Note: the PDK is modified. The flow below ran on IHP SG13G2 with a modified .lib file, in which the cells' delays, pin capacitances and power were randomly rescaled. The results are therefore not those of the original IHP SG13G2. The other PDK files (.lef, .gds, wire RC) are unchanged.

### src/rtl/feature_buf_port.sv
// -----------------------------------------------------------------------------
// feature_buf_port
// Initiator-side port controller for the ping-pong feature SRAM. Steers logical
// read/write requests to bank A or B according to buf_sel, returns read data
// with a fixed one-cycle latency, and flips buf_sel at layer boundaries once
// in-flight reads have drained. A bank is never read and written in one cycle.
//
// Optional feature macro: FEATURE_BUF_OOB_CHECK_EN
//   defined   : addresses >= DEPTH are handshaken but suppressed at the bank
//               (no write, read returns 0x00) and raise sticky o_err_oob.
//   undefined : addresses pass through unchecked, o_err_oob tied 0.
//
// Ports
//   i_clk, i_rst                 clock, asynchronous active-high reset
//   i_swap_req / o_swap_done     bank flip request pulse / flip-effective pulse
//   o_buf_sel                    0: read A / write B, 1: read B / write A
//   i_load_mode                  writes target the read bank
//   i_rd_req_valid/o_rd_req_ready, i_rd_addr          read request
//   o_rd_resp_valid, o_rd_resp_data                   read response
//   i_wr_valid/o_wr_ready, i_wr_addr, i_wr_data       write request
//   o_wr_count                   writes accepted since last swap or reset
//   o_a_* / i_a_rdata            bank A SRAM port
//   o_b_* / i_b_rdata            bank B SRAM port
//   o_err_oob                    sticky out-of-range flag
// -----------------------------------------------------------------------------
module feature_buf_port #(
  parameter int unsigned ADDR_W = 14,
  parameter int unsigned DATA_W = 8,
  parameter int unsigned DEPTH  = 12000
) (
  input  logic              i_clk,
  input  logic              i_rst,
  input  logic              i_swap_req,
  output logic              o_swap_done,
  output logic              o_buf_sel,
  input  logic              i_load_mode,
  input  logic              i_rd_req_valid,
  output logic              o_rd_req_ready,
  input  logic [ADDR_W-1:0] i_rd_addr,
  output logic              o_rd_resp_valid,
  output logic [DATA_W-1:0] o_rd_resp_data,
  input  logic              i_wr_valid,
  output logic              o_wr_ready,
  input  logic [ADDR_W-1:0] i_wr_addr,
  input  logic [DATA_W-1:0] i_wr_data,
  output logic [ADDR_W:0]   o_wr_count,
  output logic              o_a_we,
  output logic [ADDR_W-1:0] o_a_waddr,
  output logic [DATA_W-1:0] o_a_wdata,
  output logic [ADDR_W-1:0] o_a_raddr,
  input  logic [DATA_W-1:0] i_a_rdata,
  output logic              o_b_we,
  output logic [ADDR_W-1:0] o_b_waddr,
  output logic [DATA_W-1:0] o_b_wdata,
  output logic [ADDR_W-1:0] o_b_raddr,
  input  logic [DATA_W-1:0] i_b_rdata,
  output logic              o_err_oob
);

  localparam int unsigned CNT_W = ADDR_W + 1;
  localparam logic [CNT_W-1:0] CNT_MAX = '1;

  // Elaboration guard: the bank must be addressable with ADDR_W bits.
  if (DEPTH > (32'd1 << ADDR_W)) begin : g_depth_chk
    $error("feature_buf_port: DEPTH does not fit in ADDR_W address bits");
  end

  typedef enum logic [1:0] {
    ST_IDLE  = 2'd0,
    ST_DRAIN = 2'd1,
    ST_FLIP  = 2'd2
  } state_t;

  state_t            r_state;
  state_t            w_state_nxt;
  logic              r_buf_sel;
  logic              r_rd_pend;
  logic              r_rd_tag;
  logic              r_rd_oob;
  logic [CNT_W-1:0]  r_wr_count;

  logic              w_idle;
  logic              w_rd_acc;
  logic              w_wr_acc;
  logic              w_rd_oob;
  logic              w_wr_oob;
  logic              w_wr_bank;
  logic              w_flip_entry;

  // Range check on incoming addresses (only with the OOB feature).
`ifdef FEATURE_BUF_OOB_CHECK_EN
  localparam logic [CNT_W-1:0] DEPTH_L = CNT_W'(DEPTH);
  logic r_err_oob;

  assign w_rd_oob = ({1'b0, i_rd_addr} >= DEPTH_L);
  assign w_wr_oob = ({1'b0, i_wr_addr} >= DEPTH_L);

  // Sticky error: set by any handshaken out-of-range request.
  always_ff @(posedge i_clk or posedge i_rst) begin
    if (i_rst) begin
      r_err_oob <= 1'b0;
    end else if ((w_rd_acc && w_rd_oob) || (w_wr_acc && w_wr_oob)) begin
      r_err_oob <= 1'b1;
    end
  end

  assign o_err_oob = r_err_oob;
`else
  assign w_rd_oob  = 1'b0;
  assign w_wr_oob  = 1'b0;
  assign o_err_oob = 1'b0;
`endif

  // FSM state register.
  always_ff @(posedge i_clk or posedge i_rst) begin
    if (i_rst) begin
      r_state <= ST_IDLE;
    end else begin
      r_state <= w_state_nxt;
    end
  end

  // FSM next state: drain waits for the last read response before flipping.
  always_comb begin
    w_state_nxt = r_state;
    unique case (r_state)
      ST_IDLE:  if (i_swap_req) w_state_nxt = ST_DRAIN;
      ST_DRAIN: if (!r_rd_pend) w_state_nxt = ST_FLIP;
      ST_FLIP:  w_state_nxt = ST_IDLE;
      default:  w_state_nxt = ST_IDLE;
    endcase
  end

  // FSM outputs: requests only in IDLE; a shared-bank write blocks the read.
  always_comb begin
    w_idle         = 1'b0;
    o_swap_done    = 1'b0;
    o_wr_ready     = 1'b0;
    o_rd_req_ready = 1'b0;
    unique case (r_state)
      ST_IDLE: begin
        w_idle         = 1'b1;
        o_wr_ready     = 1'b1;
        o_rd_req_ready = !(i_load_mode && i_wr_valid);
      end
      ST_FLIP:  o_swap_done = 1'b1;
      default: ;
    endcase
  end

  assign w_rd_acc     = i_rd_req_valid && o_rd_req_ready;
  assign w_wr_acc     = i_wr_valid && o_wr_ready;
  // Write bank: opposite of read bank, or the read bank itself during load.
  assign w_wr_bank    = i_load_mode ? r_buf_sel : ~r_buf_sel;
  assign w_flip_entry = (r_state == ST_DRAIN) && (w_state_nxt == ST_FLIP);

  // Bank select, response tag and write counter.
  always_ff @(posedge i_clk or posedge i_rst) begin
    if (i_rst) begin
      r_buf_sel  <= 1'b0;
      r_rd_pend  <= 1'b0;
      r_rd_tag   <= 1'b0;
      r_rd_oob   <= 1'b0;
      r_wr_count <= '0;
    end else begin
      r_rd_pend <= w_rd_acc;
      if (w_rd_acc) begin
        r_rd_tag <= r_buf_sel;
        r_rd_oob <= w_rd_oob;
      end
      if (w_flip_entry) begin
        r_buf_sel <= ~r_buf_sel;
      end
      if (w_flip_entry) begin
        r_wr_count <= '0;
      end else if (w_wr_acc && (r_wr_count != CNT_MAX)) begin
        r_wr_count <= r_wr_count + CNT_W'(1);
      end
    end
  end

  // Bank port steering; idle ports are held at zero.
  always_comb begin
    o_a_we    = 1'b0;
    o_a_waddr = '0;
    o_a_wdata = '0;
    o_a_raddr = '0;
    o_b_we    = 1'b0;
    o_b_waddr = '0;
    o_b_wdata = '0;
    o_b_raddr = '0;
    if (w_rd_acc && !w_rd_oob) begin
      if (r_buf_sel) o_b_raddr = i_rd_addr;
      else           o_a_raddr = i_rd_addr;
    end
    if (w_wr_acc && !w_wr_oob) begin
      if (w_wr_bank) begin
        o_b_we    = 1'b1;
        o_b_waddr = i_wr_addr;
        o_b_wdata = i_wr_data;
      end else begin
        o_a_we    = 1'b1;
        o_a_waddr = i_wr_addr;
        o_a_wdata = i_wr_data;
      end
    end
  end

  // Response mux uses the registered tag so load_mode changes cannot steer it.
  assign o_rd_resp_valid = r_rd_pend;
  assign o_rd_resp_data  = (r_rd_pend && !r_rd_oob) ?
                           (r_rd_tag ? i_b_rdata : i_a_rdata) : '0;
  assign o_buf_sel       = r_buf_sel;
  assign o_wr_count      = r_wr_count;

endmodule

### config.mk
export PLATFORM = ihp-sg13g2
export DESIGN_NAME = feature_buf_port
export DESIGN_NICKNAME = d
export VERILOG_FILES = /design/src/rtl/feature_buf_port.sv
export SDC_FILE = /design/constraint.sdc
export NUM_CORES = 1
export LEC_CHECK = 0
export ABC_CLOCK_PERIOD_IN_PS = 1850
export BUFFER_PORTS_ARGS = -buffer_cell sg13g2_buf_1
export CAP_MARGIN = 10
export CORE_UTILIZATION = 41
export CTS_CLUSTER_DIAMETER = 40
export CTS_CLUSTER_SIZE = 7
export DETAILED_ROUTE_END_ITERATION = 7
export GPL_TIMING_DRIVEN = 1
export LIB_FILES = /design/modified/sg13g2_stdcell_typ_1p20V_25C.lib
export PLACE_DENSITY = 0.82
export SLEW_MARGIN = 5
export SYNTH_ARGS = -nofsm -noshare
export SYNTH_HDL_FRONTEND = slang
export SYNTH_SLANG_ARGS = --single-unit
### constraint.sdc
create_clock -name i_clk -period 1.85 [get_ports i_clk]
set_input_delay 0.2775 -clock i_clk [delete_from_list [all_inputs] [get_ports i_clk]]
set_output_delay 0.2775 -clock i_clk [all_outputs]
set_load 0.03 [all_outputs]
### ihp-sg13g2_excerpts/config.mk
# Some lines of ihp-sg13g2/config.mk
# A value set with ?= is a default, which the design's own settings replace.
export DONT_USE_CELLS += \
sg13g2_lgcp_1 \
sg13g2_sighold \
sg13g2_slgcp_1 \
sg13g2_dfrbp_2
export IO_PLACER_V ?= Metal2
export IO_PLACER_H ?= Metal3
export CORE_MARGIN ?= 17.5
export PLACE_DENSITY ?= 0.65
export MIN_ROUTING_LAYER    ?= Metal2
export MAX_ROUTING_LAYER    ?= Metal5
### ihp-sg13g2_excerpts/tech.lef
# Some lines of ihp-sg13g2/lef/sg13g2_tech.lef
LAYER Metal1
  TYPE ROUTING ;
  DIRECTION HORIZONTAL ;
  PITCH 0.42 ;
  WIDTH 0.16 ;
END Metal1
LAYER Metal2
  TYPE ROUTING ;
  DIRECTION VERTICAL ;
  PITCH 0.48 ;
  WIDTH 0.20 ;
END Metal2
LAYER Metal3
  TYPE ROUTING ;
  DIRECTION HORIZONTAL ;
  PITCH 0.42 ;
  WIDTH 0.20 ;
END Metal3
LAYER Metal4
  TYPE ROUTING ;
  DIRECTION VERTICAL ;
  PITCH 0.48 ;
  WIDTH 0.20 ;
END Metal4
LAYER Metal5
  TYPE ROUTING ;
  DIRECTION HORIZONTAL ;
  PITCH 0.42 ;
  WIDTH 0.20 ;
END Metal5
# Some lines of ihp-sg13g2/lef/sg13g2_stdcell.lef
SITE CoreSite
  CLASS CORE ;
  SIZE 0.48 BY 3.78 ;
END CoreSite
### ihp-sg13g2_excerpts/setRC.tcl
# Some lines of ihp-sg13g2/setRC.tcl
# kohm/um and pF/um, for estimates until the routed wires are extracted.
set_layer_rc -layer Metal2 -resistance 2.53519E-03 -capacitance 1.69121E-04
set_layer_rc -layer Metal3 -resistance 1.54329E-03 -capacitance 1.82832E-04
set_layer_rc -layer Metal4 -resistance 6.31424E-04 -capacitance 1.66454E-04
set_layer_rc -layer Metal5 -resistance 6.84051E-04 -capacitance 8.57431E-05
set_wire_rc -signal -resistance 2.07259E-03 -capacitance 1.73072E-04
set_wire_rc -clock -resistance 2.48603E-03 -capacitance 1.44812E-04
### ihp-sg13g2_excerpts/modified/cells.lib
/* modified .lib: these are not the original PDK's values */
/* Excerpt of the modified library that the flow read. Cells: for some kinds of gate, the type with
   the most total area after synthesis of the first run. It also covers part of the worst setup path
   after synthesis of the first run. Delay tables are given for some arcs of that path, cut to the
   rows and columns near its slews and loads. Of an arc's conditions, only those that set its delay
   on the path are kept. The other tables are samples, cut to their first index points. Other cells,
   attributes and tables are omitted. */
/* /design/modified/sg13g2_stdcell_typ_1p20V_25C.lib (modified) */
library (sg13g2_stdcell_typ_1p20V_25C) {
  delay_model : table_lookup;
  capacitive_load_unit (1,pf);
  leakage_power_unit : "1pW";
  time_unit : "1ns";
  voltage_unit : "1V";
  input_threshold_pct_fall : 50;
  input_threshold_pct_rise : 50;
  nom_voltage : 1.2;
  output_threshold_pct_fall : 50;
  output_threshold_pct_rise : 50;
  slew_lower_threshold_pct_fall : 20;
  slew_lower_threshold_pct_rise : 20;
  slew_upper_threshold_pct_fall : 80;
  slew_upper_threshold_pct_rise : 80;
  power_lut_template (POWER_7x7ds1) {
    variable_1 : input_transition_time;
    variable_2 : total_output_net_capacitance;
  }
  lu_table_template (TIMING_DELAY_7x7ds1) {
    variable_1 : input_net_transition;
    variable_2 : total_output_net_capacitance;
  }
  power_lut_template (passive_POWER_7x1ds1) {
    variable_1 : input_transition_time;
  }
  cell (sg13g2_a21oi_1) {
    area : 9.072;
    cell_leakage_power : 65.2519;
    pin (Y) {
      direction : "output";
      function : "!((A1*A2)+B1)";
      timing () {
        related_pin : "A1";
        timing_sense : negative_unate;
        timing_type : combinational;
        cell_rise (TIMING_DELAY_7x7ds1) {
          index_1 ("0.0186, 0.0966");
          index_2 ("0.001, 0.0234, 0.039");
          values ( \
            "0.0581686, 0.221592, 0.333233", \
            "0.0900833, 0.261841, 0.374008" \
          );
        }
      }
      internal_power () {
        related_pin : "B1";
        rise_power (POWER_7x7ds1) {
          index_1 ("0.0186, 0.0966, 0.174");
          index_2 ("0.001, 0.0234");
          values ( \
            "0.00176382, 0.00211574", \
            "0.00171707, 0.00192001", \
            "0.00183819, 0.0018598" \
          );
        }
      }
    }
    pin (A1) {
      direction : "input";
      capacitance : 0.00334545;
      rise_capacitance : 0.00331437;
      fall_capacitance : 0.00337653;
    }
    pin (A2) {
      direction : "input";
      capacitance : 0.00338493;
      rise_capacitance : 0.00343636;
      fall_capacitance : 0.00333351;
    }
    pin (B1) {
      direction : "input";
      capacitance : 0.0031949;
      rise_capacitance : 0.00327317;
      fall_capacitance : 0.00311665;
    }
  }
  cell (sg13g2_and2_1) {
    area : 9.072;
    cell_leakage_power : 66.0528;
    pin (X) {
      direction : "output";
      function : "(A*B)";
      timing () {
        related_pin : "B";
        timing_sense : positive_unate;
        timing_type : combinational;
        cell_rise (TIMING_DELAY_7x7ds1) {
          index_1 ("0.174, 0.3294");
          index_2 ("0.001, 0.0234, 0.039, 0.0648");
          values ( \
            "0.126546, 0.199501, 0.244515, 0.318444", \
            "0.157862, 0.233417, 0.27835, 0.352236" \
          );
        }
      }
      internal_power () {
        related_pin : "B";
        rise_power (POWER_7x7ds1) {
          index_1 ("0.0186, 0.0966");
          index_2 ("0.001, 0.0234, 0.039");
          values ( \
            "0.00429099, 0.004512, 0.00451329", \
            "0.00415561, 0.00435345, 0.00440635" \
          );
        }
      }
    }
    pin (A) {
      direction : "input";
      capacitance : 0.00289852;
      rise_capacitance : 0.00290058;
      fall_capacitance : 0.00289644;
    }
    pin (B) {
      direction : "input";
      capacitance : 0.00289118;
      rise_capacitance : 0.00295203;
      fall_capacitance : 0.00283032;
    }
  }
  cell (sg13g2_buf_1) {
    area : 7.2576;
    cell_leakage_power : 78.3251;
    pin (X) {
      direction : "output";
      function : "A";
      timing () {
        related_pin : "A";
        timing_sense : positive_unate;
        timing_type : combinational;
        cell_rise (TIMING_DELAY_7x7ds1) {
          index_1 ("0.0186, 0.0966");
          index_2 ("0.001, 0.0234, 0.039, 0.0648");
          values ( \
            "0.0651082, 0.151063, 0.208147, 0.302373", \
            "0.108696, 0.195489, 0.252666, 0.346744" \
          );
        }
      }
    }
    pin (A) {
      direction : "input";
      capacitance : 0.00201442;
      rise_capacitance : 0.00204053;
      fall_capacitance : 0.0019883;
    }
  }
  cell (sg13g2_dfrbpq_1) {
    area : 48.9888;
    cell_leakage_power : 387.992;
    pin (Q) {
      direction : "output";
      function : "IQ";
      timing () {
        related_pin : "CLK";
        timing_sense : non_unate;
        timing_type : rising_edge;
        cell_rise (TIMING_DELAY_7x7ds1) {
          index_1 ("0.0186, 0.0966");
          index_2 ("0.0234, 0.039, 0.0648, 0.108");
          values ( \
            "0.372214, 0.444985, 0.565727, 0.766557", \
            "0.436299, 0.509265, 0.629405, 0.830369" \
          );
        }
      }
    }
    pin (CLK) {
      direction : "input";
      capacitance : 0.00324053;
      rise_capacitance : 0.00347414;
      fall_capacitance : 0.00296797;
      internal_power () {
        rise_power (passive_POWER_7x1ds1) {
          index_1 ("0.0186, 0.0966, 0.174");
          values ( \
            "0.00673855, 0.0065029, 0.00651901" \
          );
        }
      }
    }
    pin (D) {
      direction : "input";
      capacitance : 0.00166096;
      rise_capacitance : 0.00164915;
      fall_capacitance : 0.00167277;
    }
    pin (RESET_B) {
      direction : "input";
      capacitance : 0.00595139;
      rise_capacitance : 0.00596301;
      fall_capacitance : 0.0059417;
    }
    ff (IQ,IQN) {
      clear : "RESET_B'";
      clocked_on : "CLK";
      next_state : "D";
    }
  }
  cell (sg13g2_inv_1) {
    area : 5.4432;
    cell_leakage_power : 33.3917;
    pin (Y) {
      direction : "output";
      function : "!(A)";
      timing () {
        related_pin : "A";
        timing_sense : negative_unate;
        timing_type : combinational;
        cell_rise (TIMING_DELAY_7x7ds1) {
          index_1 ("0.0186, 0.0966");
          index_2 ("0.001, 0.0234, 0.039");
          values ( \
            "0.0316696, 0.130741, 0.197331", \
            "0.0613434, 0.196164, 0.265407" \
          );
        }
      }
    }
    pin (A) {
      direction : "input";
      capacitance : 0.00326889;
      rise_capacitance : 0.00332789;
      fall_capacitance : 0.00320991;
    }
  }
  cell (sg13g2_mux2_1) {
    area : 18.144;
    cell_leakage_power : 251.266;
    pin (X) {
      direction : "output";
      function : "(!S*A0)+(S*A1)";
      timing () {
        related_pin : "A0";
        timing_sense : positive_unate;
        timing_type : combinational;
        cell_rise (TIMING_DELAY_7x7ds1) {
          index_1 ("0.0186, 0.0966, 0.174");
          index_2 ("0.001, 0.0234");
          values ( \
            "0.093315, 0.176728", \
            "0.135262, 0.219067", \
            "0.163806, 0.248666" \
          );
        }
      }
    }
    pin (A0) {
      direction : "input";
      capacitance : 0.00311422;
      rise_capacitance : 0.00316177;
      fall_capacitance : 0.00306665;
    }
    pin (A1) {
      direction : "input";
      capacitance : 0.00323076;
      rise_capacitance : 0.00327813;
      fall_capacitance : 0.0031834;
    }
    pin (S) {
      direction : "input";
      capacitance : 0.00565635;
      rise_capacitance : 0.00570818;
      fall_capacitance : 0.00560451;
    }
  }
  cell (sg13g2_nand3_1) {
    area : 9.072;
    cell_leakage_power : 61.0294;
    pin (Y) {
      direction : "output";
      function : "!(A*B*C)";
      timing () {
        related_pin : "A";
        timing_sense : negative_unate;
        timing_type : combinational;
        cell_rise (TIMING_DELAY_7x7ds1) {
          index_1 ("0.0186, 0.0966");
          index_2 ("0.001, 0.0234, 0.039");
          values ( \
            "0.0356099, 0.124248, 0.18435", \
            "0.0685189, 0.183992, 0.246026" \
          );
        }
      }
    }
    pin (A) {
      direction : "input";
      capacitance : 0.002563;
      rise_capacitance : 0.00259501;
      fall_capacitance : 0.00253098;
    }
    pin (B) {
      direction : "input";
      capacitance : 0.00267845;
      rise_capacitance : 0.00277227;
      fall_capacitance : 0.00258462;
    }
    pin (C) {
      direction : "input";
      capacitance : 0.00265146;
      rise_capacitance : 0.00275922;
      fall_capacitance : 0.0025437;
    }
  }
  cell (sg13g2_nor4_1) {
    area : 10.8864;
    cell_leakage_power : 53.8714;
    pin (Y) {
      direction : "output";
      function : "!(A+B+C+D)";
      timing () {
        related_pin : "A";
        timing_sense : negative_unate;
        timing_type : combinational;
        cell_rise (TIMING_DELAY_7x7ds1) {
          index_1 ("0.0186, 0.0966");
          index_2 ("0.001, 0.0234");
          values ( \
            "0.108918, 0.359646", \
            "0.132691, 0.384153" \
          );
        }
      }
    }
    pin (A) {
      direction : "input";
      capacitance : 0.0025686;
      rise_capacitance : 0.00253906;
      fall_capacitance : 0.00259814;
    }
    pin (B) {
      direction : "input";
      capacitance : 0.00258258;
      rise_capacitance : 0.00257473;
      fall_capacitance : 0.00259042;
    }
    pin (C) {
      direction : "input";
      capacitance : 0.0025562;
      rise_capacitance : 0.00256811;
      fall_capacitance : 0.00254429;
    }
    pin (D) {
      direction : "input";
      capacitance : 0.00243603;
      rise_capacitance : 0.00251504;
      fall_capacitance : 0.00235703;
    }
  }
  cell (sg13g2_o21ai_1) {
    area : 9.072;
    cell_leakage_power : 62.0536;
    pin (Y) {
      direction : "output";
      function : "!((A1+A2)*B1)";
      timing () {
        related_pin : "A1";
        timing_sense : negative_unate;
        timing_type : combinational;
        cell_rise (TIMING_DELAY_7x7ds1) {
          index_1 ("0.0186, 0.0966, 0.174");
          index_2 ("0.001, 0.0234");
          values ( \
            "0.0929097, 0.310842", \
            "0.132534, 0.355884", \
            "0.158299, 0.394433" \
          );
        }
      }
    }
    pin (A1) {
      direction : "input";
      capacitance : 0.00364127;
      rise_capacitance : 0.00374131;
      fall_capacitance : 0.00354123;
    }
    pin (A2) {
      direction : "input";
      capacitance : 0.00360785;
      rise_capacitance : 0.00380974;
      fall_capacitance : 0.00340595;
    }
    pin (B1) {
      direction : "input";
      capacitance : 0.0034664;
      rise_capacitance : 0.00356359;
      fall_capacitance : 0.00336921;
    }
  }
  cell (sg13g2_or3_1) {
    area : 12.7008;
    cell_leakage_power : 58.523;
    pin (X) {
      direction : "output";
      function : "(A+B+C)";
      timing () {
        related_pin : "A";
        timing_sense : positive_unate;
        timing_type : combinational;
        cell_rise (TIMING_DELAY_7x7ds1) {
          index_1 ("0.0186, 0.0966, 0.174");
          index_2 ("0.001, 0.0234, 0.039");
          values ( \
            "0.111037, 0.227379, 0.30256", \
            "0.18136, 0.29838, 0.373493", \
            "0.229171, 0.34807, 0.423117" \
          );
        }
      }
    }
    pin (A) {
      direction : "input";
      capacitance : 0.00262017;
      rise_capacitance : 0.00263086;
      fall_capacitance : 0.0026095;
    }
    pin (B) {
      direction : "input";
      capacitance : 0.00255291;
      rise_capacitance : 0.00259002;
      fall_capacitance : 0.00251579;
    }
    pin (C) {
      direction : "input";
      capacitance : 0.00242711;
      rise_capacitance : 0.00252438;
      fall_capacitance : 0.00232985;
    }
  }
  cell (sg13g2_tielo) {
    area : 7.2576;
    cell_leakage_power : 30.081;
    pin (L_LO) {
      direction : "output";
      function : "0";
    }
  }
  cell (sg13g2_xnor2_1) {
    area : 14.5152;
    cell_leakage_power : 163.604;
    pin (Y) {
      direction : "output";
      function : "!(A^B)";
      timing () {
        related_pin : "A";
        timing_sense : positive_unate;
        timing_type : combinational;
        when : "B";
        cell_rise (TIMING_DELAY_7x7ds1) {
          index_1 ("0.3294, 0.6408");
          index_2 ("0.001, 0.0234, 0.039");
          values ( \
            "0.247625, 0.362563, 0.431986", \
            "0.314928, 0.441096, 0.510202" \
          );
        }
      }
    }
    pin (A) {
      direction : "input";
      capacitance : 0.00500339;
      rise_capacitance : 0.00503293;
      fall_capacitance : 0.00497385;
    }
    pin (B) {
      direction : "input";
      capacitance : 0.0045286;
      rise_capacitance : 0.00454755;
      fall_capacitance : 0.00450964;
    }
  }
}
Results with the modified .lib:
==> After elaboration in Yosys (flattened, before gate mapping) <==
Cells that the tools add are included.
{ "totals": {"reg_bits": 20, "latchBits": 0, "ram_bits": 0, "rom_bits": 0, "inputBits": 58, "output_inout_bits": 103, "word_cells": 46, "mem_count": 0} }
{ "classes": {"addsub": 1, "n_mul": 0, "div": 0, "magnitude_cmp": 0, "eq_ne": 4, "shift": 0, "n_mux": 27, "n_bitwise": 1, "reduce_logical": 8} }
{ "ops": {"columns": ["cell", "n"], "rows": [
  ["two-way mux 14 bit", 8],
  ["two-way mux 8 bit", 6],
  ["two-way mux 15 bit", 2],
  ["adder 15 x 1 -> 15 bit (second input constant)", 1],
  ["!= test 15 bit (second input constant)", 1],
  ["two-way mux 1 bit", 8],
  ["logical AND 1 bit", 5],
  ["equality test 2 bit (second input constant)", 2],
  ["two-way mux 2 bit", 2],
  ["case mux 2 bit (2 select lines)", 1],
  ["equality test 2 x 1 -> 1 bit (second input constant)", 1],
  ["zero test 2 bit", 1],
  ["nonzero test 2 bit", 1],
  ["zero test 1 bit", 1],
  ["NOT 1 bit", 1]
]} }

==> Depth between registers and ports, before layout <==
Gate-level depths: netlist of the first run.
{ "logic_depth": {"ltp_word": 6, "mapped_depth": 8} }

==> Least setup slack after synthesis of the first run <==
Ideal clock, no wire load.
{ "synth_path": {"path_kind": "reg2out", "from": "register r_buf_sel (netlist: o_buf_sel)", "to": "output o_b_waddr[10]", "t_arrival_ps": 1547, "path_slack_ps": 25, "path_stages_with_launch": 6, "cell_sequence": "dfrbpq_1 > xnor2_1 > and2_1 > buf_1 > buf_1 > and2_1"} }
{ "synth_between": {"elab_chain_cells": 4} }
{ "synth_rtl": {"columns": ["item", "line", "text"], "rows": [
  ["start, declared", "76", "logic r_buf_sel;"],
  ["start signal, assigned", "172", "r_buf_sel <= ~r_buf_sel;"],
  ["NOT 1 bit", "154", "assign w_wr_bank = i_load_mode ? r_buf_sel : ~r_buf_sel;"],
  ["two-way mux 1 bit *", "154", null],
  ["two-way mux 14 bit *", "197", "if (w_wr_bank) begin"],
  ["two-way mux 14 bit *", "196", "if (w_wr_acc && !w_wr_oob) begin"],
  ["end, declared", "53", "output logic [ADDR_W-1:0] o_b_waddr,"]
]} }
Mark *: on every way between the ends. The rest lies on a longest branch, timed or not.

==> Worst setup path in the final report of the first run <==
{ "layout_path": {"from": "register r_state[0]", "to": "output o_a_wdata[6]"} }
{ "layout_between": {"elab_chain_cells": 4} }
{ "layout_rtl": {"columns": ["item", "line", "text"], "rows": [
  ["start, declared", "74", "state_t r_state;"],
  ["start signal, assigned", "119", "r_state <= w_state_nxt;"],
  ["zero test 2 bit", "140", "unique case (r_state)"],
  ["two-way mux 1 bit", "140", null],
  ["logical AND 1 bit", "152", "assign w_wr_acc = i_wr_valid && o_wr_ready;"],
  ["two-way mux 8 bit", "196", null],
  ["end, declared", "49", "output logic [DATA_W-1:0] o_a_wdata,"]
]} }
Every way passes these cells.

==> The excerpt's cells in the synthesized netlist of the first run <==
{ "synth_cells_by_type": {"columns": ["lib_cell", "n", "area_um2"], "rows": [
  ["dfrbpq_1", 20, 979.8],
  ["and2_1", 75, 680.4],
  ["a21oi_1", 14, 127.0],
  ["nand3_1", 14, 127.0],
  ["o21ai_1", 11, 99.8],
  ["mux2_1", 5, 90.7],
  ["inv_1", 14, 76.2],
  ["nor4_1", 7, 76.2],
  ["buf_1", 8, 58.1],
  ["or3_1", 4, 50.8],
  ["xnor2_1", 2, 29.0],
  ["tielo", 1, 7.3],
  ["other types (20)", 64, 624.1],
  ["all cells", 239, 3026.4]
]} }

==> Cell delays on the worst setup path before layout of the first run <==
Ideal clock, no wire load.
{ "synth_path_start": {"path_kind": "reg2out", "launch_clock_arrival_ns": 0.0000} }
{ "synth_arcs": {"columns": ["lib_cell", "pins", "edge_in_out", "in_slew_ns", "fanout", "load_cap_pF", "arc_delay_ns", "t_out_ns"], "rows": [
  ["dfrbpq_1", "CLK to Q", "rise to rise", 0.0000, 5, 0.0479, 0.4714, 0.4714],
  ["xnor2_1", "A to Y", "rise to rise", 0.3383, 2, 0.0055, 0.2728, 0.7443],
  ["and2_1", "B to X", "rise to rise", 0.1762, 1, 0.0020, 0.1304, 0.8746],
  ["buf_1", "A to X", "rise to rise", 0.0276, 5, 0.0129, 0.1160, 0.9906],
  ["buf_1", "A to X", "rise to rise", 0.0817, 10, 0.0566, 0.3082, 1.2989],
  ["and2_1", "B to X", "rise to rise", 0.3113, 1, 0.0300, 0.2485, 1.5473]
]} }
{ "synth_path_end": {"t_arrival_ns": 1.5473, "required_time_ns": 1.5725, "path_slack_ns": 0.0252} }

Results with the modified .lib:
==> flow_metrics.py, run 1 <==
metrics = {
    "grt": {
        "grt_overflow": 0,
        "metal4_usage_pct": 0.2944,
        "grt_use_total_pct": 12.67,
        "grt_busiest_layer": "Metal2",
        "grt_max_degree": 9,
        "grt_pass1_wl_mm": 19.81,
        "grt_util_metal3_pct": 16.88,
        "antenna_found_initial": 0,
        "grt_pass1_vias": 2462,
        "grt_use_metal2_pct": 35.82,
    },
    "timing": {
        "finalWorstSetupSlack_ns": -0.2190,
        "clock_skew_ns": 0.01258,
        "fmax_mhz": 483.3,
        "rsz0062_at_grt": "true",
        "slew_headroom_pct": 86.89,
        "fin_crit_sh_pct": 111.8,
        "slew_violations": 0,
        "setup_tns_ns": -9.622,
        "worst_slew_pin_slew_ns": 0.3287,
        "min_period_ns": 2.069,
        "drv_fanout": 0,
        "setup_viol": 73,
        "hold_viol": 0,
    },
    "final_layout": {
        "final_net_count": 510,
        "diodes": 0,
        "seq_area_sq_um": 983.4,
        "fin_util_pct": 84.07,
        "multi_input_area_sq_um": 1838,
        "drive_gt1_share_pct": 25.78,
        "n_fill_cell": 237,
        "areaGrowthSynthToFinish_pct": 97.36,
    },
    "worst_setup_path": {
        "critPathMaxFanout": 8,
        "ff2ff_setup_slack_ns": 0.05,
        "cp-end-kind": "primary output",
        "required_ns": 1.57,
        "worstSetupPathType": "reg -> out",
        "startpoint": "r_state[0]",
        "arrival_ns": 1.79,
        "reg2reg_depth": 6,
        "cp-start-kind": "flip-flop",
        "r2r-start": "r_state[0]",
        "r2r_end": "o_wr_count[2]",
    },
    "logic_synthesis": {
        "synth_area_leaders": "dfrbpq_1 (32%), and2_1 (22%), a21oi_1 (4.2%)",
        "syn_inst": 239,
        "ys_ff_latch": 20,
        "synth_top_area_share_pct": 32.37,
        "syn_area_sq_um": 3026,
        "yosysMostFrequentCell": "and2_1",
        "yosys.area.top_type": "dfrbpq_1",
        "ys.warnings.count": 1,
        "postSynthAreaPerCell_sq_um": 12.66,
        "yosysUniqueCellTypes": 32,
        "synthTopCellsByCount": "and2_1 (75), dfrbpq_1 (20), nand2_1 (16)",
        "ys_seq_area_share_pct": 32.37,
        "ys.flop_type": "dfrbpq_1",
        "synth_nets": 297,
    },
    "place": {
        "numPortBuffers": 159,
        "dp_hpwl_mm": 8.715,
        "gp_congestion": 0.5227,
    },
    "clock_tree": {
        "cts_root_buf": "buf_4",
        "clockBufferDepth": 2,
        "clk_pin_slew_ns": 0.06,
        "h-tree-depth": 2,
        "cts_inserted_buffers": 5,
        "cts.sinks": 20,
        "clock_latency_ns": 0.27,
        "cts_tree": "built",
    },
    "drt": {
        "wl_per_cell_um": 31.84,
        "drc": 0,
        "ant_nets": 0,
        "drtPass1Iterations": 4,
        "vias": 2673,
        "wl_mm": 14.33,
        "drt_iter0_drc": 300,
        "avgViaCountPerCell": 5.940,
    },
    "power_and_ir_drop": {
        "switchingPower_mw": 1.216,
        "ir_drop_mv": 5.505,
        "p_int_mw": 1.238,
        "p_leak_nw": 100.5,
        "pwr-share-comb_pct": 73.4,
        "p_clk_share_pct": 7.8,
        "switching_share_pct": 49.55,
        "p_per_area_nw_per_um2": 410.7,
        "seqPwrFrac_pct": 18.8,
        "total_power_mw": 2.453,
    },
    "min_path": {
        "whs_endpoint": "r_state[0]",
        "hold_depth": 3,
        "hold_class": "in -> reg",
        "min_from": "i_swap_req",
    },
    "status": {
        "status": "finished, violations left",
        "violations": "negative setup slack",
    },
    "die": {
        "design.core.area_sq_um": 7105,
        "die-area_sq_um": 14620,
        "tap_cells": 0,
        "row_count": 22,
        "ios": 161,
        "die_h_um": 120.9,
        "initial_core_util_pct": 42.59,
        "die_x_um": 120.9,
    },
    "run": {
        "maxCapViolCount": 0,
    },
}
-- stage by stage --
stage / instances / hold slack (ns) / setup slack (ns) / cell area [sq um]
2_1_floorplan: 239 / 0.4367 / 0.02516 / 3026
3_3_place_gp: 422 / 0.4827 / 0.1017 / 4347
3_5_place_dp: 422 / 0.4876 / 0.04752 / 4347
4_1_cts: 445 / 0.2992 / -0.1398 / 5842
5_1_grt: 450 / 0.3410 / -0.3239 / 5973
6_report: 450 / 0.3517 / -0.2190 / 5973
-- power groups by stage --
stage | clock network (mW) | registers (mW) | logic (mW)
after floorplan | 0 | 0.520 | 0.733
after global placement | 0 | 0.458 | 1.14
after detailed placement | 0 | 0.461 | 1.16
after CTS | 0.186 | 0.455 | 1.66
after global routing | 0.213 | 0.468 | 1.91
final | 0.192 | 0.462 | 1.80
-- placed cells by master (no fill, tap or decap), drive strengths merged, types with 2 or more instances in the layout --
cell type	n
a21o	2
a21oi	14
a221oi	2
and2	75
buf	224
dfrbpq	20
inv	16
mux2	5
nand2	17
nand2b	9
nand3	14
nand4	5
nor2	10
nor2b	3
nor3	4
nor4	8
o21ai	11
or3	4
xnor2	2
-- worst max-delay path: stages, from the launching register on --
cell and delay (ns):
dfrbpq_2 0.33, or2_2 0.27, inv_4 0.06, buf_1 0.11
nand2_2 0.10, nor2_2 0.13, buf_2 0.16, buf_8 0.12
and2_2 0.13, buf_8 0.12
-- area by class of cell --
class                   instances  share of cell area [%]
repair buffers                219                   49.85
multi-input cells             189                   30.77
flip-flops and latches         20                   16.46
inverters                      16                   1.580
clock buffers                   5                   1.215
tie cells                       1                  0.1215
-- registers in the layout (all words and copies together), names as in the netlist --
name,flops
o_buf_sel,1
o_rd_resp_valid,1
o_wr_count,15
r_rd_tag,1
r_state,2
-- per-layer routing --
layer   wire length (um)  up-vias
Metal2              7631     1261
Metal4              1157        0
Metal1                 -     1232
Metal3              5537      180
Metal5                 0        -
-- worst max path at each step --
stage                          endpoint  slack (ns)  cells past startpoint
after floorplan           o_b_waddr[10]        0.03                      5
final                      o_a_wdata[6]       -0.22                      9
after detailed placement   o_a_raddr[3]        0.05                      8
after global routing       o_a_waddr[3]       -0.32                      9
after global placement     o_b_raddr[8]        0.10                      8
after CTS                 o_b_waddr[13]       -0.14                      9
-- logic make-up (layout without fill, tap and decap cells) --
logic type / after synthesis / in the layout / share of synthesized area [%]
flops: 20 / 20 / 32.37
other cells: 1 / 1 / 0.2398
simple gates: 152 / 152 / 46.10
compound gates: 30 / 30 / 9.651
xor+xnor: 2 / 2 / 0.9592
mux: 5 / 5 / 2.998
buf+inv: 29 / 240 / 7.674
-- what timing repair did --
action | in CTS | in global routing
setup buffers | 18 | 11
setup endpoints to repair | 69 | 85
hold buffers | 0 | 0
pin swaps | 12 | 7
resized for setup | 230 | 26
Power figures use the tool's default switching activity.
==> run 2, diff against run 1 <==
--- a/config.mk
+++ b/config.mk
@@ -14,7 +14,7 @@
 export DETAILED_ROUTE_END_ITERATION = 7
 export GPL_TIMING_DRIVEN = 1
 export LIB_FILES = /design/modified/sg13g2_stdcell_typ_1p20V_25C.lib
-export PLACE_DENSITY = 0.82
+export PLACE_DENSITY = 0.84
 export SLEW_MARGIN = 5
 export SYNTH_ARGS = -nofsm -noshare
 export SYNTH_HDL_FRONTEND = slang
Results with the modified .lib:
==> flow_metrics.py, run 2 (same netlist as run 1, synthesis figures left out) <==
metrics = {
    "worst_setup_path": {
        "arrival_ns": 1.76,
        "ff2ff_setup_slack_ns": -0.01,
        "worstSetupPathType": "reg -> out",
        "reg2reg_depth": 7,
        "required_ns": 1.57,
        "r2r-start": "r_state[0]",
        "cp-end-kind": "primary output",
        "cp-start-kind": "flip-flop",
        "critPathMaxFanout": 8,
        "startpoint": "r_state[0]",
        "r2r_end": "o_wr_count[2]",
        "endpoint": "o_a_raddr[13]",
    },
    "final_layout": {
        "final_cell_mix": "buf_1 (113), and2_1 (69), buf_8 (38), buf_2 (34), buf_4 (25)",
        "final_net_count": 496,
        "fin_cells": 436,
        "fin_util_pct": 74.67,
        "drive_gt1_share_pct": 25.69,
        "final_common_cell": "buf_1",
        "areaGrowthSynthToFinish_pct": 75.30,
        "largest_reg_flops": 15,
        "diodes": 0,
    },
    "drt": {
        "wl_metal4_um": 973,
        "dr_wl_metal3_mm": 4.961,
        "drtPass1Iterations": 4,
        "avgViaCountPerCell": 5.693,
        "wl_per_cell_um": 28.68,
        "ant_nets": 0,
        "drt_iter0_drc": 209,
        "routed.top_layer": "Metal5",
        "vias": 2482,
        "drc": 0,
        "wl_metal2_mm": 6.563,
        "wl_mm": 12.51,
    },
    "grt": {
        "antenna_found_initial": 0,
        "grt_pass1_wl_mm": 16.83,
        "grt_max_degree": 9,
        "grt_overflow": 0,
        "grt_use_total_pct": 10.64,
        "grt_pass1_vias": 2290,
    },
    "clock_tree": {
        "cts_tree": "built",
        "holdBufCountCts": 0,
        "h-tree-depth": 2,
        "clk_pin_slew_ns": 0.06,
        "cts_inserted_buffers": 5,
        "cts_root_buf": "buf_4",
        "clockBufferDepth": 2,
        "clock_latency_ns": 0.26,
        "cts.sinks": 20,
    },
    "power_and_ir_drop": {
        "switching_share_pct": 51.76,
        "ir_drop_mv": 3.473,
        "pwr-share-comb_pct": 71.1,
        "p_int_mw": 1.048,
        "p_clk_share_pct": 8.2,
        "switchingPower_mw": 1.125,
        "p_leak_nw": 103.7,
        "p_per_area_nw_per_um2": 409.7,
        "total_power_mw": 2.173,
        "seqPwrFrac_pct": 20.8,
    },
    "status": {
        "status": "finished, violations left",
        "violations": "negative setup slack",
    },
    "timing": {
        "fmax_mhz": 489.7,
        "fin_crit_sh_pct": 110.4,
        "clock_skew_ns": 0.004268,
        "slew_headroom_pct": 86.70,
        "hold_viol": 0,
        "worst_slew_pin_slew_ns": 0.3335,
        "min_period_ns": 2.042,
        "setup_viol": 76,
        "drv_fanout": 0,
        "rsz0062_at_grt": "true",
        "slew_violations": 0,
        "finalWorstSetupSlack_ns": -0.1920,
    },
    "place": {
        "dp_hpwl_mm": 8.432,
        "numPortBuffers": 159,
        "gp_congestion": 0.5191,
        "pre_cts_slack_ns": -0.01266,
        "place_inst": 418,
    },
    "run": {
        "maxCapViolCount": 0,
    },
    "die": {
        "ios": 161,
        "die-area_sq_um": 14620,
        "design.core.area_sq_um": 7105,
        "initial_core_util_pct": 42.59,
        "die_x_um": 120.9,
        "die_h_um": 120.9,
        "row_count": 22,
        "tap_cells": 0,
    },
    "min_path": {
        "hold_class": "in -> reg",
    },
}
-- run 2: cell count changes in the layout (fill, tap and decap cells not counted) --
cell,before,now
and2_2,7,6
buf_1,126,113
buf_2,12,34
dfrbpq_1,18,20
buf_8,79,38
dfrbpq_2,2,0
buf_16,2,0
and2_1,68,69
buf_4,5,25
-- run 2: power by group through the flow --
stage	Combinational, mW	Clock, mW	Sequential, mW
after floorplan	0.733	0	0.520
after global placement	1.14	0	0.452
after detailed placement	1.16	0	0.455
after CTS	1.38	0.178	0.448
after global routing	1.64	0.197	0.456
final	1.54	0.177	0.451
-- run 2: worst min path at each step --
stage / from / end / slack [ns] / cells past startpoint
after global routing: i_swap_req / r_state[0] / 0.31 / 3
after global placement: o_wr_count[7] / o_wr_count[7] / 0.48 / 2
final: i_swap_req / r_state[0] / 0.29 / 3
after detailed placement: o_wr_count[7] / o_wr_count[7] / 0.48 / 2
after CTS: i_swap_req / r_state[0] / 0.30 / 3
after floorplan: r_state[1] / r_state[0] / 0.44 / 1
-- run 2: layer usage --
layer	GRT usage [%]	vias up
Metal5	0	-
Metal4	1.112	4
Metal3	14.80	122
Metal2	28.43	1156
Metal1	-	1200
-- run 2: final cells by class --
type	count	area, sq um
timing repair buffer	205	2315
multi-input combinational	189	1836
fill	300	1800
sequential	20	979.8
inverter	16	94.35
clock buffer	5	72.58
tie	1	7.258
-- run 2: stage by stage --
step / cell area (sq um) / hold WS, ns / TNS, ns
floorplan: 3026 / 0.4367 / 0
global placement: 4322 / 0.4821 / 0
detailed placement: 4322 / 0.4848 / -0.06515
CTS: 5080 / 0.2958 / -3.999
global route: 5305 / 0.3093 / -18.67
finish: 5305 / 0.2866 / -10.61
-- run 2: what timing repair did --
item,in CTS,in global routing
setup endpoints to repair,71,84
gates resized for setup,138,41
pin swaps,16,7
setup buffers,9,5
-- run 2: worst max-delay path: stages, from the launching register on --
cell	delay [ns]
dfrbpq_1	0.31
or2_2	0.28
inv_4	0.06
nand3_1	0.20
buf_2	0.18
nor2_2	0.09
buf_8	0.14
and2_2	0.13
buf_8	0.11
==> run 3, diff against run 2 <==
--- a/config.mk
+++ b/config.mk
@@ -5,7 +5,7 @@
 export SDC_FILE = /design/constraint.sdc
 export NUM_CORES = 1
 export LEC_CHECK = 0
-export ABC_CLOCK_PERIOD_IN_PS = 1850
+export ABC_CLOCK_PERIOD_IN_PS = 2200
 export BUFFER_PORTS_ARGS = -buffer_cell sg13g2_buf_1
 export CAP_MARGIN = 10
 export CORE_UTILIZATION = 41
@@ -13,6 +13,7 @@
 export CTS_CLUSTER_SIZE = 7
 export DETAILED_ROUTE_END_ITERATION = 7
 export GPL_TIMING_DRIVEN = 1
+export HOLD_SLACK_MARGIN = 0.1
 export LIB_FILES = /design/modified/sg13g2_stdcell_typ_1p20V_25C.lib
 export PLACE_DENSITY = 0.84
 export SLEW_MARGIN = 5
==> constraint.sdc (replaced) <==
create_clock -name i_clk -period 2.2 [get_ports i_clk]
set_input_delay 0.33 -clock i_clk [delete_from_list [all_inputs] [get_ports i_clk]]
set_output_delay 0.33 -clock i_clk [all_outputs]
set_load 0.03 [all_outputs]
Results with the modified .lib:
==> flow_metrics.py, run 3 (same netlist as run 1, synthesis figures left out) <==
metrics = {
    "run": {
        "maxCapViolCount": 0,
    },
    "drt": {
        "drt_iter0_drc": 247,
        "ant_nets": 0,
        "dr_wl_metal3_mm": 4.667,
        "wl_per_cell_um": 26.07,
        "avgViaCountPerCell": 5.421,
        "wl_mm": 11.08,
        "drtPass1Iterations": 4,
        "vias": 2304,
        "drc": 0,
        "wl_metal4_um": 542,
        "wl_metal2_mm": 5.872,
    },
    "clock_tree": {
        "holdBufCountCts": 0,
        "cts_root_buf": "buf_4",
        "clockBufferDepth": 2,
        "clk_pin_slew_ns": 0.06,
        "cts_inserted_buffers": 5,
        "cts.sinks": 20,
        "h-tree-depth": 2,
        "clock_latency_ns": 0.26,
        "cts_tree": "built",
    },
    "die": {
        "die_x_um": 120.9,
        "initial_core_util_pct": 42.59,
        "die-area_sq_um": 14620,
        "ios": 161,
        "tap_cells": 0,
        "design.core.area_sq_um": 7105,
        "row_count": 22,
        "die_h_um": 120.9,
    },
    "timing": {
        "slew_violations": 0,
        "worst_slew_pin_slew_ns": 0.4991,
        "rsz0062_at_grt": "true",
        "drv_fanout": 0,
        "hold_viol": 0,
        "fmax_mhz": 438.9,
        "min_period_ns": 2.278,
        "fin_crit_sh_pct": 103.6,
        "clock_skew_ns": 0.007498,
        "setup_viol": 20,
        "finalWorstSetupSlack_ns": -0.07835,
        "slew_headroom_pct": 80.09,
        "setup_tns_ns": -0.7737,
    },
    "final_layout": {
        "largest_reg_flops": 15,
        "final_cell_mix": "buf_1 (145), and2_1 (73), buf_8 (24), buf_2 (23), dfrbpq_1 (19)",
        "final_net_count": 485,
        "areaGrowthSynthToFinish_pct": 59.59,
        "drive_gt1_share_pct": 15.29,
        "final_common_cell": "buf_1",
        "diodes": 0,
    },
    "worst_setup_path": {
        "crit_slowest_cell": "dfrbpq_2",
        "startpoint": "r_state[0]",
        "r2r-start": "o_wr_count[0]",
        "ff2ff_setup_slack_ns": 0.25,
        "reg2reg_depth": 5,
        "cp-end-kind": "primary output",
        "cp-start-kind": "flip-flop",
        "endpoint": "o_a_raddr[3]",
        "critPathMaxFanout": 8,
        "worst_path_largest_cell_delay_ns": 0.32,
        "crit_top_cell": "buf_8",
        "crit_chain": "or2_2 -> inv_4 -> nand3_1 -> buf_2 -> nor2_2 -> buf_8 -> and2_1 -> buf_8",
        "arrival_ns": 1.95,
        "required_ns": 1.87,
        "r2r_end": "o_wr_count[5]",
        "worstSetupPathType": "reg -> out",
    },
    "min_path": {
        "hold_depth": 3,
        "hold_class": "in -> reg",
    },
    "grt": {
        "grt_pass1_vias": 2139,
        "grt_overflow": 0,
        "grt_use_total_pct": 9.261,
        "grt_pass1_wl_mm": 14.94,
        "antenna_found_initial": 0,
        "grt_max_degree": 9,
    },
    "place": {
        "dp_hpwl_mm": 8.547,
        "pre_cts_slack_ns": 0.1037,
        "numPortBuffers": 159,
        "gp_congestion": 0.5201,
    },
    "power_and_ir_drop": {
        "p_leak_nw": 106.7,
        "ir_drop_mv": 3.397,
        "switchingPower_mw": 0.8953,
        "seqPwrFrac_pct": 24.3,
        "p_int_mw": 0.7538,
        "p_per_area_nw_per_um2": 341.5,
        "switching_share_pct": 54.29,
        "pwr-share-comb_pct": 66.5,
        "p_clk_share_pct": 9.2,
    },
    "status": {
        "violations": "negative setup slack",
        "status": "finished, violations left",
    },
}
run 3: cell count changes in the layout (fill, tap and decap cells not counted), sizes merged:
cell,before,now
buf,210,199
run 3: stage by stage:
stage	instance area [sq um]	utilization, %	std cells	hold slack, ns	total power, mW
2_1_floorplan	3026	-	239	0.4367	1.054
3_3_place_gp	4191	58.99	405	0.4771	1.304
4_1_cts	4371	61.52	416	0.3481	1.516
5_1_grt	4830	67.98	425	0.3598	1.761
6_report	4830	67.98	425	0.3529	1.649
3_5_place_dp	4191	58.99	405	0.4866	1.328
run 3: final cells by class:
cell class                 instances  area [sq um]
inverter                          16         94.35
clock buffer                       5         72.58
multi-input combinational        189          1818
fill                             344          2275
timing repair buffer             194          1856
sequential                        20         981.6
tie                                1         7.258
run 3: how the worst min path moves through the flow:
| stage | start | to | slack (ns) |
|---|---|---|---|
| finish | i_swap_req | r_state[0] | 0.35 |
| global route | i_swap_req | r_state[0] | 0.36 |
| CTS | i_swap_req | r_state[0] | 0.35 |
| detailed placement | o_wr_count[7] | o_wr_count[7] | 0.49 |
| global placement | o_wr_count[7] | o_wr_count[7] | 0.48 |
| floorplan | r_state[1] | r_state[0] | 0.44 |
run 3: critical path: cells and delay by family (launching register included):
kind	cells	cell delay (ns)
buffers and inverters	4	0.56
DFF	1	0.32
and+or+nand+nor	4	0.79
run 3: what timing repair did:
item,CTS,global route
setup endpoints to repair,42,62
gates resized for setup,24,78
setup buffers,6,9
pin swaps,3,6
run 3: routing by layer:
layer / share of wire, % / vias to the layer above / GRT usage (%)
Metal1: - / 1178 / -
Metal3: 42 / 100 / 13.58
Metal4: 4.9 / 0 / 0.2617
Metal2: 53 / 1026 / 24.53
Metal5: 0 / - / 0
run 3: power by group through the flow:
stage | combinational, mW | clock, mW | sequential, mW
final | 1.10 | 0.152 | 0.401
after global routing | 1.18 | 0.170 | 0.409
after CTS | 0.964 | 0.154 | 0.399
after detailed placement | 0.923 | 0 | 0.405
after global placement | 0.900 | 0 | 0.403
after floorplan | 0.617 | 0 | 0.437
